==> src/rtl/wwvb_pulse_decoder.sv <==
`default_nettype none
// +--------------------------------------------------------------------------+
// | Module     : wwvb_pulse_decoder                                          |
// | Description: Block-averages carrier magnitude, then times carrier-low    |
// |              pulses with hysteresis and classifies them as WWVB symbols. |
// | Revision   : 1.0 - initial release                                       |
// +--------------------------------------------------------------------------+
module wwvb_pulse_decoder #(
    parameter int unsigned AVG_LOG2   = 4,
    parameter logic [12:0] HI_TH      = 13'd1200,
    parameter logic [12:0] LO_TH      = 13'd600,
    parameter int unsigned T_MIN      = 10,
    parameter int unsigned T_ZERO_MAX = 35,
    parameter int unsigned T_ONE_MAX  = 65,
    parameter int unsigned T_MARK_MAX = 95
) (
    input  logic               clk,
    input  logic               rst,
    input  logic signed [12:0] data_in,
    input  logic               data_strobe,
    output logic        [12:0] avg_mag,
    output logic               avg_valid,
    output logic               carrier_low,
    output logic        [1:0]  sym,
    output logic               sym_valid
);

    localparam int unsigned c_ACC_W = 13 + AVG_LOG2;
    localparam int unsigned c_CNT_W = (AVG_LOG2 > 0) ? AVG_LOG2 : 1;
    localparam logic [c_CNT_W-1:0] c_CNT_LAST = c_CNT_W'((1 << AVG_LOG2) - 1);
    localparam logic [7:0] c_T_MIN      = 8'(T_MIN);
    localparam logic [7:0] c_T_ZERO_MAX = 8'(T_ZERO_MAX);
    localparam logic [7:0] c_T_ONE_MAX  = 8'(T_ONE_MAX);
    localparam logic [7:0] c_T_MARK_MAX = 8'(T_MARK_MAX);

    typedef enum logic [1:0] {
        S_IDLE = 2'd0,
        S_HIGH = 2'd1,
        S_LOW  = 2'd2
    } state_t;

    logic [c_ACC_W-1:0] r_acc;
    logic [c_CNT_W-1:0] r_cnt;
    logic [12:0]        r_avg_mag;
    logic               r_avg_valid;
    state_t             r_state;
    logic [7:0]         r_len;
    logic [1:0]         r_sym;
    logic               r_sym_valid;

    logic [12:0]        w_mag;
    logic [c_ACC_W-1:0] w_sum;
    state_t             w_state_nx;
    logic [7:0]         w_len_nx;
    logic [1:0]         w_sym_nx;
    logic               w_sym_valid_nx;

    // Negating -4096 yields bit pattern 0x1000, which reads as 4096 unsigned.
    assign w_mag = data_in[12] ? 13'(-data_in) : 13'(data_in);
    assign w_sum = r_acc + c_ACC_W'(w_mag);

    always_ff @(posedge clk) begin
        if (rst) begin
            r_acc       <= '0;
            r_cnt       <= '0;
            r_avg_mag   <= '0;
            r_avg_valid <= 1'b0;
        end else begin
            r_avg_valid <= 1'b0;
            if (data_strobe) begin
                if (r_cnt == c_CNT_LAST) begin
                    r_avg_mag   <= w_sum[AVG_LOG2 +: 13];
                    r_avg_valid <= 1'b1;
                    r_acc       <= '0;
                    r_cnt       <= '0;
                end else begin
                    r_acc <= w_sum;
                    r_cnt <= r_cnt + 1'b1;
                end
            end
        end
    end

    always_ff @(posedge clk) begin
        if (rst) begin
            r_state     <= S_IDLE;
            r_len       <= 8'd0;
            r_sym       <= 2'b00;
            r_sym_valid <= 1'b0;
        end else begin
            r_state     <= w_state_nx;
            r_len       <= w_len_nx;
            r_sym       <= w_sym_nx;
            r_sym_valid <= w_sym_valid_nx;
        end
    end

    always_comb begin
        w_state_nx     = r_state;
        w_len_nx       = r_len;
        w_sym_nx       = r_sym;
        w_sym_valid_nx = 1'b0;
        if (r_avg_valid) begin
            case (r_state)
                S_IDLE: begin
                    if (r_avg_mag >= HI_TH) w_state_nx = S_HIGH;
                end
                S_HIGH: begin
                    if (r_avg_mag < LO_TH) begin
                        w_state_nx = S_LOW;
                        w_len_nx   = 8'd1;
                    end
                end
                S_LOW: begin
                    if (r_avg_mag >= HI_TH) begin
                        w_state_nx = S_HIGH;
                        w_len_nx   = 8'd0;
                        if (r_len >= c_T_MIN) begin
                            w_sym_valid_nx = 1'b1;
                            if (r_len <= c_T_ZERO_MAX)     w_sym_nx = 2'b00;
                            else if (r_len <= c_T_ONE_MAX) w_sym_nx = 2'b01;
                            else if (r_len <= c_T_MARK_MAX) w_sym_nx = 2'b10;
                            else                           w_sym_nx = 2'b11;
                        end
                    end else if (r_len == c_T_MARK_MAX) begin
                        // Pulse overran the marker limit: report once, then
                        // require fresh carrier before timing another pulse.
                        w_state_nx     = S_IDLE;
                        w_len_nx       = 8'd0;
                        w_sym_nx       = 2'b11;
                        w_sym_valid_nx = 1'b1;
                    end else begin
                        w_len_nx = r_len + 8'd1;
                    end
                end
                default: begin
                    w_state_nx = S_IDLE;
                    w_len_nx   = 8'd0;
                end
            endcase
        end
    end

    assign avg_mag     = r_avg_mag;
    assign avg_valid   = r_avg_valid;
    assign carrier_low = (r_state == S_LOW);
    assign sym         = r_sym;
    assign sym_valid   = r_sym_valid;

endmodule
`default_nettype wire
==> config.mk <==
export PLATFORM = asap7
export DESIGN_NAME = wwvb_pulse_decoder
export DESIGN_NICKNAME = d
export VERILOG_FILES = /design/src/rtl/wwvb_pulse_decoder.sv
export SDC_FILE = /design/constraint.sdc
export NUM_CORES = 1
export LEC_CHECK = 0
export BUFFER_PORTS_ARGS = -buffer_cell BUFx2_ASAP7_75t_R
export CAP_MARGIN = 20
export CORE_AREA = 1 1 10.3 10.5
export CORNER = BC
export DETAILED_ROUTE_END_ITERATION = 6
export DIE_AREA = 0 0 11.3 11.5
export PLACE_DENSITY_LB_ADDON = 0.08
export SLEW_MARGIN = 10
export SYNTH_ARGS = -nofsm -noshare
export SYNTH_HDL_FRONTEND = slang
export SYNTH_SLANG_ARGS = --single-unit
==> constraint.sdc <==
# times in ps, capacitances in fF
create_clock -name clk -period 305 [get_ports clk]
set_clock_uncertainty 20 [all_clocks]
set_input_delay 0 -clock clk [delete_from_list [all_inputs] [get_ports clk]]
set_output_delay 0 -clock clk [all_outputs]
set_load 2 [all_outputs]
== Word level (Yosys, flattened, before mapping) ==
Index checks and enable logic that the tools add are counted.
Word-level totals
  register bits after elaboration: 48
  logic and storage cells: 60
  output and inout port bits: 18
  input bits: 16
Cells by class
  $add $sub $neg: 4
  $lt $le $gt $ge: 6
  equal/unequal tests: 8
  reduce and logical (&&, ||, !) cells: 8
  multiplexer cells: 22
  bitwise operators: 4
Operators by type and width (count)
  8-bit two-way mux: 3
  8-bit one-hot mux with 3 select lines: 1
  2-bit two-way mux: 9
  17-bit by 13-bit adder with 17-bit output: 1
  17-bit two-way mux: 1
  8-bit by 7-bit <= comparator with 1-bit output, second input constant: 2
  13-bit by 11-bit >= comparator with 1-bit output, second input constant: 1
  13-bit by 10-bit less-than comparator with 1-bit output, second input constant: 1
  13-bit two-way mux: 1
  13-bit negator: 1
  8-bit by 1-bit adder with 8-bit output, second input constant: 1
  8-bit by 7-bit == test with 1-bit output, second input constant: 1
  8-bit by 4-bit >= comparator with 1-bit output, second input constant: 1
  8-bit by 6-bit <= comparator with 1-bit output, second input constant: 1
  4-bit AND reduction: 2
  2-bit one-hot mux with 3 select lines: 1
  1-bit two-way mux: 5
  4-bit by 1-bit adder with 4-bit output, second input constant: 1
  4-bit == test, second input constant: 1
  4-bit two-way mux: 1
  2-bit inequality test, second input constant: 2
  1-bit inverter: 4
  3-bit by 1-bit inequality test with 1-bit output, second input constant: 1
  3-bit AND reduction: 1
  8 further kinds: 8

== Longest topological paths before layout ==
Gate-level depths: netlist of the first run.
  depth after elaboration: 6
  depth in mapped cells: 12
  mapped depth without buffers: 11

== Worst setup path before layout of the first run ==
Ideal clock, no wire load.
  path kind: reg-to-reg
  start point: register r_acc[0]
  end point: register r_acc[12]
  stages on the path, launching flop included: 12
  arrival time: 244.1 ps
  path slack: 31.7 ps
  required time: 275.8 ps
  cells stage by stage: DFFHQNx1 -> INVx1 -> NAND2x1 -> FAx1 -> INVx1 -> OA22x2 -> AOI221x1 -> OA21x2 -> AO221x1 -> OA211x2 -> OR3x1 -> AO32x1
Between the ends
  word-level cells in the longest chain between the ends: 2
Ends and longest elaborated chain
  start, declared: line 42  | logic [c_ACC_W-1:0] r_acc;
  start signal, assigned: line 77  | r_acc <= w_sum;
  17-bit by 13-bit adder with 17-bit output: line 60  | assign w_sum = r_acc + c_ACC_W'(w_mag);
  17-bit two-way mux: line 71  | if (r_cnt == c_CNT_LAST) begin
No other way between the ends.
A chain may end at the register's enable or synchronous reset.

== Worst setup path in the final report of the first run ==
  start point: register r_acc[0]
  end point: register r_avg_mag[8] (netlist: avg_mag[8])
Between the ends
  word-level cells in the longest chain between the ends: 1
Ends and longest elaborated chain
  17-bit by 13-bit adder with 17-bit output: line 60
  end signal, assigned: line 72  | r_avg_mag <= w_sum[AVG_LOG2 +: 13];
  end, declared: line 44  | logic [12:0] r_avg_mag;
No other way between the ends.

==> out/results.tsv, run 1 <==
stage	metric	value	unit
worst_setup_path	worst-path cell chain	INVx1, NAND2x1, FAx1, INVx1, OA22x2, AOI221x1, OA21x2, AO221x1, OA211x2, OR3x1, AO32x1	
sta	achievable frequency	3.528	GHz
synthesis	Synth Area per Inst	0.1281	sq um
finish	layout cell share with drive strength beyond 1	42.47	%
power	total power	0.7047	mW
global_routing	first-pass GRT wire length	1479	um
min_path	worst hold path class	in -> reg	
min_path	hold depth	5	
finish	number of diodes	0	
clocking	H-tree depth	2	
global_routing	vias in the first global route	3391	
worst_setup_path	max incr delay on CP	44	ps
place	DP Cell Count	489	
synthesis	distinct cell type count after synthesis	43	
die	initial core utilization	59.68	%
sta	number of setup violations in the final report	0	
sta	slew margin rel.	75.69	%
synthesis	Cells after Synth	395	
finish	most common cell after layout, fill and taps aside	BUFx2	
clocking	Max Root-Sink Buffers	2	
finish	nets@finish	461	
synthesis	syn nets	412	
route	DRC viols	0	
clocking	cts bufs inserted	5	
clocking	worst skew pair latency	42	ps
clocking	Clock transition at path regs	33	ps
worst_setup_path	Stages on worst setup path	11	
sta	final worst slack	21.57	ps
sta	Hold Fails Final Rpt	0	
clocking	# Post-CTS Setup Buffers	0	
worst_setup_path	Setup crit end kind	register	
power	pwr dens	12430	nW/um^2
synthesis	flops & latches, synth	48	
global_routing	maximum number of pins on one net before global-route repair	19	
route	DR vias	3528	
place	worst slack, placed	19.40	ps
finish	Finished Layout Cells	513	
die	die extent in y	11.50	um
clocking	post-CTS sizing	0	
synthesis	register area share after synthesis	27.67	%
worst_setup_path	Crit path arrival time	305	ps
clocking	Clock Sinks	48	
die	Die Area	130.0	sq um
die	# rows	34	
power	leak pwr	37.18	nW
global_routing	GRT overflow	0	
run_status	status	completed	
clocking	clk root buf	BUFx2	
place	GP Congestion	0.5556	
route	drt first pass iters	2	
die	# IOs	34	
power	VDD IR max	0.004221	V
route	Detail Route Antenna Nets	0	
sta	slew of the pin with the lowest slew margin	77.78	ps
clocking	CTS tree	built	
worst_setup_path	highest-delay cell along the critical path	DFFHQNx1	
sta	Final Max Tran Viols	0	
worst_setup_path	most used cell along the critical path	INVx1	
worst_setup_path	Critical Path Start Type	register	
synthesis	YS warnings	1	
sta	final period utilization	92.93	%
route	initial DRC count	92	
worst_setup_path	CP required	326	ps
sta	minimum clock period	283.4	ps
place	port bufs	33	
worst_setup_path	CP Class	reg -> reg	
place	DP HPWL	703.6	um
sta	unrepaired setup endpoints after global routing	no	
finish	Final Util	66.87	%
synthesis	Mapped Area	50.59	sq um
sta	Setup TNS	0	ps
die	die width	11.30	um
flow_run	Max Cap Viol	0	
global_routing	Tot GR Track Use	8.447	%
worst_setup_path	Worst Reg2Reg Path Length in Cells	11	
worst_setup_path	CP bufs+invs	2	
worst_setup_path	CP top delay family	compound AO/OA/AOI/OAI gates	
route	wire length per cell	1.710	um
die	Core ar.	84.77	sq um
worst_setup_path	Max FO, Critical Path	3	
finish	Area Growth Syn to Fin	12.05	%
route	total wire length	877	um
finish	most frequent cells in the layout	BUFx2 (54), INVx1 (49), DFFHQNx1 (48), XNOR2x2 (29), AND2x2 (27)	
route	via/cell ratio	6.877	
==> cell families after synthesis <==
logic type      after synthesis  share of synthesized area, %
xor+xnor                     42                         13.54
compound gates              114                         28.27
fa+ha+maj                     3                        0.9222
simple gates                123                         22.68
flops                        48                         27.67
buf+inv                      65                         6.916
==> cells in the mapped netlist (all sizes together) <==
cell type / number / area share [%]
MAJ: 2 / 0.52
AO32: 5 / 1.2
NAND2: 12 / 2.1
OA222: 1 / 0.35
AOI211: 5 / 1.7
AO22: 4 / 1.0
FA: 1 / 0.40
AO211: 2 / 0.92
NOR3: 1 / 0.32
NOR2: 10 / 1.7
AND3: 17 / 2.9
AND4: 7 / 1.4
OA22: 6 / 1.7
OR4: 16 / 3.3
AO21: 22 / 3.8
OR3: 16 / 2.9
XOR2: 5 / 1.6
AO221: 3 / 0.89
OR2: 13 / 2.2
OAI22: 17 / 4.9
AND2: 28 / 5.0
OR5: 2 / 0.46
AOI21: 6 / 1.4
OAI21: 13 / 3.0
OA211: 6 / 1.4
AOI221: 1 / 0.40
NAND3: 1 / 0.32
DFFHQN: 48 / 28
INV: 49 / 4.2
OA21: 19 / 3.8
XNOR2: 37 / 12
BUF: 16 / 2.7
OA31: 4 / 1.7
==> final timing paths <==
check,startpoint,end,slack (ps)
setup / recovery,r_acc[0]$_SDFFE_PP0P_,avg_mag[8]$_SDFFE_PP0P_,22
setup reg to reg,r_acc[0]$_SDFFE_PP0P_,avg_mag[8]$_SDFFE_PP0P_,22
hold reg to reg,avg_mag[2]$_SDFFE_PP0P_,avg_mag[2]$_SDFFE_PP0P_,17
hold / removal,data_in[1],r_acc[1]$_SDFFE_PP0P_,2
==> routing by layer <==
metal / global-route usage [%] / wire, um / vias to the layer above
M7: 0 / 0 / -
M6: 0 / 0 / 0
M5: 1.868 / 13 / 0
M4: 1.452 / 56 / 13
M3: 18.04 / 450 / 136
M2: 19.46 / 356 / 1907
M1: - / - / 1472
==> timing repair <==
action / in CTS / in global routing
endpoints found under the setup margin: 0 / 0
hold buffers: 16 / 0
hold endpoints to repair: 46 / 0
==> stage by stage <==
step                      instance area [sq um]  hold WS (ps)
after floorplan                           50.59        -3.472
after global placement                    54.41         3.335
after detailed placement                  54.41         3.878
after CTS                                 56.69        0.5711
after global routing                      56.69        0.9622
final                                     56.69         2.067
==> registers in the layout, indices dropped and copies added, names as in the netlist <==
| name | cells |
|---|---|
| sym | 2 |
| r_cnt | 4 |
| r_len | 8 |
| avg_mag | 13 |
| r_state | 2 |
| r_acc | 17 |
| sym_valid | 1 |
| avg_valid | 1 |
==> power breakdown <==
part           leakage, nW  switching [mW]  total [mW]  internal [mW]
logic                 28.4           0.110       0.247          0.138
registers             7.87          0.0270       0.286          0.259
clock network        0.951          0.0806       0.171         0.0905
==> worst min-delay path, cell delays in order <==
cell and delay, ps:
BUFx2 16, XNOR2x2 22, FAx1 11, AND3x1 13, OA21x2 16
==> cell type report <==
cell class	instances	area [sq um]
Multi-Input combinational cell	282	33.10
Tap cell	68	1.983
Clock buffer	7	1.035
Clock inverter	1	0.07290
Inverter	49	2.143
Sequential cell	48	14.00
Fill cell	492	28.08
Timing Repair Buffer	58	4.359
Power figures use the tool's default switching activity.
==> inputs of run 2 (changes only) <==
--- a/config.mk
+++ b/config.mk
@@ -12,6 +12,7 @@
 export DETAILED_ROUTE_END_ITERATION = 6
 export DIE_AREA = 0 0 11.3 11.5
 export PLACE_DENSITY_LB_ADDON = 0.08
+export RECOVER_POWER = 100
 export SLEW_MARGIN = 10
 export SYNTH_ARGS = -nofsm -noshare
 export SYNTH_HDL_FRONTEND = slang
==> out/results.tsv, run 2 (synthesis gave the netlist of run 1 again) <==
stage	metric	value	unit
die	Die Area	130.0	sq um
clocking	H-tree depth	2	
clocking	# Post-CTS Setup Buffers	0	
power	Reg power frac	40.6	%
worst_setup_path	CP startpoint	r_acc[0]$_SDFFE_PP0P_	
power	leak pwr	36.92	nW
global_routing	vias in the first global route	3391	
run_status	status	completed	
die	# rows	34	
global_routing	GRT overflow	0	
global_routing	routing usage on M2	19.46	%
power	Clk pwr share	24.3	%
power	pwr dens	12450	nW/um^2
finish	largest register by flop count	r_acc	
place	DP HPWL	703.6	um
min_path	worst hold path class	in -> reg	
clocking	cts bufs inserted	5	
worst_setup_path	reg2reg end	avg_mag[8]$_SDFFE_PP0P_	
sta	slew margin rel.	75.85	%
power	sw frac	30.91	%
power	Switch Pwr	0.2177	mW
die	# IOs	34	
finish	most common cell after layout, fill and taps aside	BUFx2	
worst_setup_path	Setup crit end kind	register	
power	internal power	0.4867	mW
die	Core ar.	84.77	sq um
power	VDD IR max	0.004219	V
finish	final instance area	56.59	sq um
worst_setup_path	Reg2Reg Setup Slack	21	ps
sta	slew of the pin with the lowest slew margin	77.27	ps
global_routing	first-pass GRT wire length	1479	um
finish	Area Growth Syn to Fin	11.84	%
route	wire length per cell	1.706	um
global_routing	M4 GRT Util	1.452	%
worst_setup_path	Crit path arrival time	305	ps
finish	most frequent cells in the layout	BUFx2 (56), INVx1 (49), DFFHQNx1 (48), XNOR2x2 (29), AND2x2 (28)	
finish	max reg flops	17	
die	die width	11.30	um
global_routing	M3 Usage GRT	18.04	%
flow_run	Max Cap Viol	0	
clocking	CTS tree	built	
worst_setup_path	CP Class	reg -> reg	
power	Comb pwr share	35.1	%
place	port bufs	33	
clocking	post-CTS sizing	0	
clocking	clk root buf	BUFx2	
clocking	Clock Sinks	48	
place	worst slack, placed	19.40	ps
finish	Final Util	66.75	%
route	total wire length	875	um
finish	layout cell share with drive strength beyond 1	42.25	%
finish	number of diodes	0	
route	drt first pass iters	4	
clocking	worst skew pair latency	42	ps
sta	Final Max Tran Viols	0	
worst_setup_path	Worst Setup EP	avg_mag[8]$_SDFFE_PP0P_	
worst_setup_path	Worst Reg2Reg Path Length in Cells	11	
sta	final worst slack	21.31	ps
sta	final period utilization	93.01	%
power	total power	0.7045	mW
die	die extent in y	11.50	um
route	DR vias	3495	
sta	Setup TNS	0	ps
sta	achievable frequency	3.525	GHz
clocking	Clock transition at path regs	33	ps
clocking	Max Root-Sink Buffers	2	
route	Detail Route Antenna Nets	0	
worst_setup_path	R2R Path Start	r_acc[0]$_SDFFE_PP0P_	
sta	number of setup violations in the final report	0	
worst_setup_path	Critical Path Start Type	register	
global_routing	Tot GR Track Use	8.447	%
sta	unrepaired setup endpoints after global routing	no	
finish	nets@finish	461	
global_routing	GR peak layer	M2	
worst_setup_path	Max FO, Critical Path	3	
sta	Hold Fails Final Rpt	0	
finish	Filler Cell Count	493	
clocking	CTS hold repair buffers	16	
route	DRC viols	0	
place	Post-DP Area	54.41	sq um
place	GP Congestion	0.5556	
worst_setup_path	CP required	326	ps
route	initial DRC count	89	
route	via/cell ratio	6.813	
global_routing	maximum number of pins on one net before global-route repair	19	
die	initial core utilization	59.68	%
sta	minimum clock period	283.7	ps
[run 2: power by group through the flow]
| stage | Clock (mW) | Combinational [mW] | Sequential (mW) |
|---|---|---|---|
| finish | 0.171 | 0.247 | 0.286 |
| global route | 0.179 | 0.256 | 0.288 |
| CTS | 0.172 | 0.248 | 0.286 |
| detailed placement | 0 | 0.243 | 0.295 |
| global placement | 0 | 0.240 | 0.295 |
| floorplan | 0 | 0.234 | 0.283 |
[run 2: worst min path at each step]
stage / startpoint / to / slack [ps] / cells past startpoint
CTS: data_in[1] / r_acc[1]$_SDFFE_PP0P_ / 0.6 / 5
global placement: rst / r_len[1]$_SDFFE_PP0P_ / 3 / 2
global route: data_in[1] / r_acc[1]$_SDFFE_PP0P_ / 1 / 5
floorplan: rst / r_acc[7]$_SDFFE_PP0P_ / -3 / 2
finish: data_in[1] / r_acc[1]$_SDFFE_PP0P_ / 2 / 5
detailed placement: rst / r_len[1]$_SDFFE_PP0P_ / 4 / 2
[run 2: layer usage]
metal | wire length, um | vias to the layer above
M5 | 15 | 0
M4 | 53 | 17
M7 | 0 | -
M2 | 355 | 1885
M6 | 0 | 0
M3 | 450 | 119
M1 | - | 1474
[run 2: cell type report]
type | count | area [sq um] | area share, %
tap | 68 | 1.983 | 3.504
clock inverter | 1 | 0.07290 | 0.1288
clock buffer | 7 | 1.035 | 1.829
inverter | 49 | 2.143 | 3.788
timing repair buffer | 58 | 4.330 | 7.653
multi-input combinational | 282 | 33.02 | 58.36
sequential | 48 | 14.00 | 24.74
[run 2: critical path, stage by stage (launching register included)]
cell and delay [ps]:
DFFHQNx1 44, INVx1 11, NAND2x1 16, FAx1 21, INVx1 14, OA22x2 20, AOI221x1 12, OA21x2 25
AO221x1 24, OA211x2 31, OR3x1 22, AO32x1 23
[run 2: metrics by stage]
step                      instances  hold slack, ps
after floorplan                 395          -3.472
after global placement          489           3.335
after detailed placement        489           3.878
after CTS                       513          0.5711
after global routing            513          0.9622
final                           513           2.075
==> inputs of run 3 (changes only) <==
--- a/config.mk
+++ b/config.mk
@@ -7,10 +7,10 @@
 export LEC_CHECK = 0
 export BUFFER_PORTS_ARGS = -buffer_cell BUFx2_ASAP7_75t_R
 export CAP_MARGIN = 20
-export CORE_AREA = 1 1 10.3 10.5
+export CORE_AREA = 0.5 0.5 9.8 10
 export CORNER = BC
 export DETAILED_ROUTE_END_ITERATION = 6
-export DIE_AREA = 0 0 11.3 11.5
+export DIE_AREA = 0 0 10.3 10.5
 export PLACE_DENSITY_LB_ADDON = 0.08
 export RECOVER_POWER = 100
 export SLEW_MARGIN = 10
==> out/results.tsv, run 3 (synthesis gave the netlist of run 1 again) <==
stage	metric	value	unit
route	total wire length	860	um
route	DR WL M4	44	um
clocking	post-CTS sizing	0	
sta	final worst slack	21.20	ps
route	via/cell ratio	6.920	
power	pwr dens	11580	nW/um^2
sta	slew of the pin with the lowest slew margin	79.31	ps
place	DP Cell Count	491	
finish	Area Growth Syn to Fin	11.04	%
sta	slew margin rel.	75.21	%
power	Reg power frac	44.0	%
die	# rows	35	
finish	final instance area	56.18	sq um
clocking	cts bufs inserted	5	
sta	minimum clock period	283.8	ps
worst_setup_path	Setup crit end kind	register	
global_routing	vias in the first global route	3307	
clocking	CTS tree	built	
die	Core ar.	87.26	sq um
die	Die Area	108.2	sq um
clocking	Clock Sinks	48	
route	drt first pass iters	2	
power	VDD IR max	0.003314	V
route	wl on M2	355	um
finish	Filler Cell Count	524	
finish	nets@finish	460	
route	wire length per cell	1.673	um
finish	Final Util	64.38	%
route	Detail Route Antenna Nets	0	
finish	largest register by flop count	r_acc	
clocking	worst skew pair latency	42	ps
worst_setup_path	Crit path arrival time	306	ps
power	sw frac	32.92	%
route	initial DRC count	119	
power	leak pwr	36.32	nW
sta	Hold Fails Final Rpt	0	
die	# IOs	34	
worst_setup_path	CP required	327	ps
finish	Finished Layout Cells	514	
sta	number of setup violations in the final report	0	
route	DRC viols	0	
global_routing	Tot GR Track Use	9.958	%
min_path	worst hold path class	in -> reg	
power	internal power	0.4362	mW
sta	achievable frequency	3.524	GHz
finish	FF+latch area	14.00	sq um
worst_setup_path	Critical Path Start Type	register	
place	worst slack, placed	17.06	ps
die	die extent in y	10.50	um
place	GP Congestion	0.5286	
power	Switch Pwr	0.2141	mW
power	Comb pwr share	37.8	%
route	top layer in use	M5	
finish	most common cell after layout, fill and taps aside	BUFx2	
power	Clk pwr share	18.2	%
die	die width	10.30	um
place	port bufs	33	
finish	number of diodes	0	
flow_run	Max Cap Viol	0	
global_routing	first-pass GRT wire length	1452	um
sta	final period utilization	93.05	%
finish	max reg flops	17	
global_routing	GRT overflow	0	
sta	Final Max Tran Viols	0	
route	DR vias	3557	
finish	most frequent cells in the layout	BUFx2 (56), INVx1 (49), DFFHQNx1 (48), XNOR2x2 (29), AND2x2 (28)	
clocking	clk root buf	BUFx2	
clocking	# Post-CTS Setup Buffers	0	
run_status	status	completed	
die	initial core utilization	57.98	%
clocking	Max Root-Sink Buffers	2	
sta	Setup TNS	0	ps
worst_setup_path	CP Class	reg -> reg	
finish	layout cell share with drive strength beyond 1	42.12	%
worst_setup_path	Max FO, Critical Path	3	
place	Post-DP Area	54.53	sq um
route	M3 WL	450	um
clocking	Clock transition at path regs	33	ps
clocking	CTS hold repair buffers	15	
sta	unrepaired setup endpoints after global routing	no	
global_routing	maximum number of pins on one net before global-route repair	21	
finish	footprint of the multi-input gates	33.02	sq um
place	DP HPWL	684	um
clocking	H-tree depth	2	
run 3: changes by cell type in the layout (fill, tap and decap cells not counted), sizes merged:
cell / change
BUF: -1
run 3: worst max-delay path, stage by stage, from the launching register on:
cell and delay, ps:
DFFHQNx1 43, INVx1 11, NAND2x1 17, FAx1 21, INVx1 13, OA22x2 20
AOI221x1 12, OA21x2 24, AO221x1 25, OA211x2 31, OR3x1 22, AO32x1 23
run 3: power by group through the flow:
stage | Clock (mW) | Combinational, mW | Sequential (mW)
4_1_cts | 0.120 | 0.247 | 0.286
3_5_place_dp | 0 | 0.243 | 0.295
2_1_floorplan | 0 | 0.234 | 0.283
6_report | 0.118 | 0.246 | 0.286
5_1_grt | 0.126 | 0.256 | 0.288
3_3_place_gp | 0 | 0.241 | 0.295
run 3: area by class of cell:
type,instances,area share (%)
Clock buffer,7,1.064
Clock inverter,1,0.1298
Inverter,49,3.815
Multi-Input combinational cell,282,58.79
Sequential cell,48,24.92
Tap cell,70,3.634
Timing Repair Buffer,57,7.656
run 3: path summary, 6_finish.rpt:
check | to | from | slack (ps) | cells past startpoint
max | avg_mag[8]$_SDFFE_PP0P_ | r_acc[0]$_SDFFE_PP0P_ | 21 | 11
min | r_acc[9]$_SDFFE_PP0P_ | data_in[9] | 2 | 5
max reg2reg | avg_mag[8]$_SDFFE_PP0P_ | r_acc[0]$_SDFFE_PP0P_ | 21 | 11
min reg2reg | avg_mag[2]$_SDFFE_PP0P_ | avg_mag[2]$_SDFFE_PP0P_ | 17 | 1
run 3: layer usage:
layer / vias up / GRT usage, %
M1: 1468 / -
M2: 1973 / 22.39
M3: 105 / 21.98
M4: 11 / 1.581
M5: 0 / 1.868
M6: 0 / 0
M7: - / 0
run 3: metrics by stage:
| stage | total power [mW] | hold slack (ps) |
|---|---|---|
| global placement | 0.5357 | 2.757 |
| CTS | 0.6524 | 1.313 |
| detailed placement | 0.5377 | 3.054 |
| floorplan | 0.5167 | -3.472 |
| finish | 0.6503 | 1.741 |
| global route | 0.6699 | 1.778 |
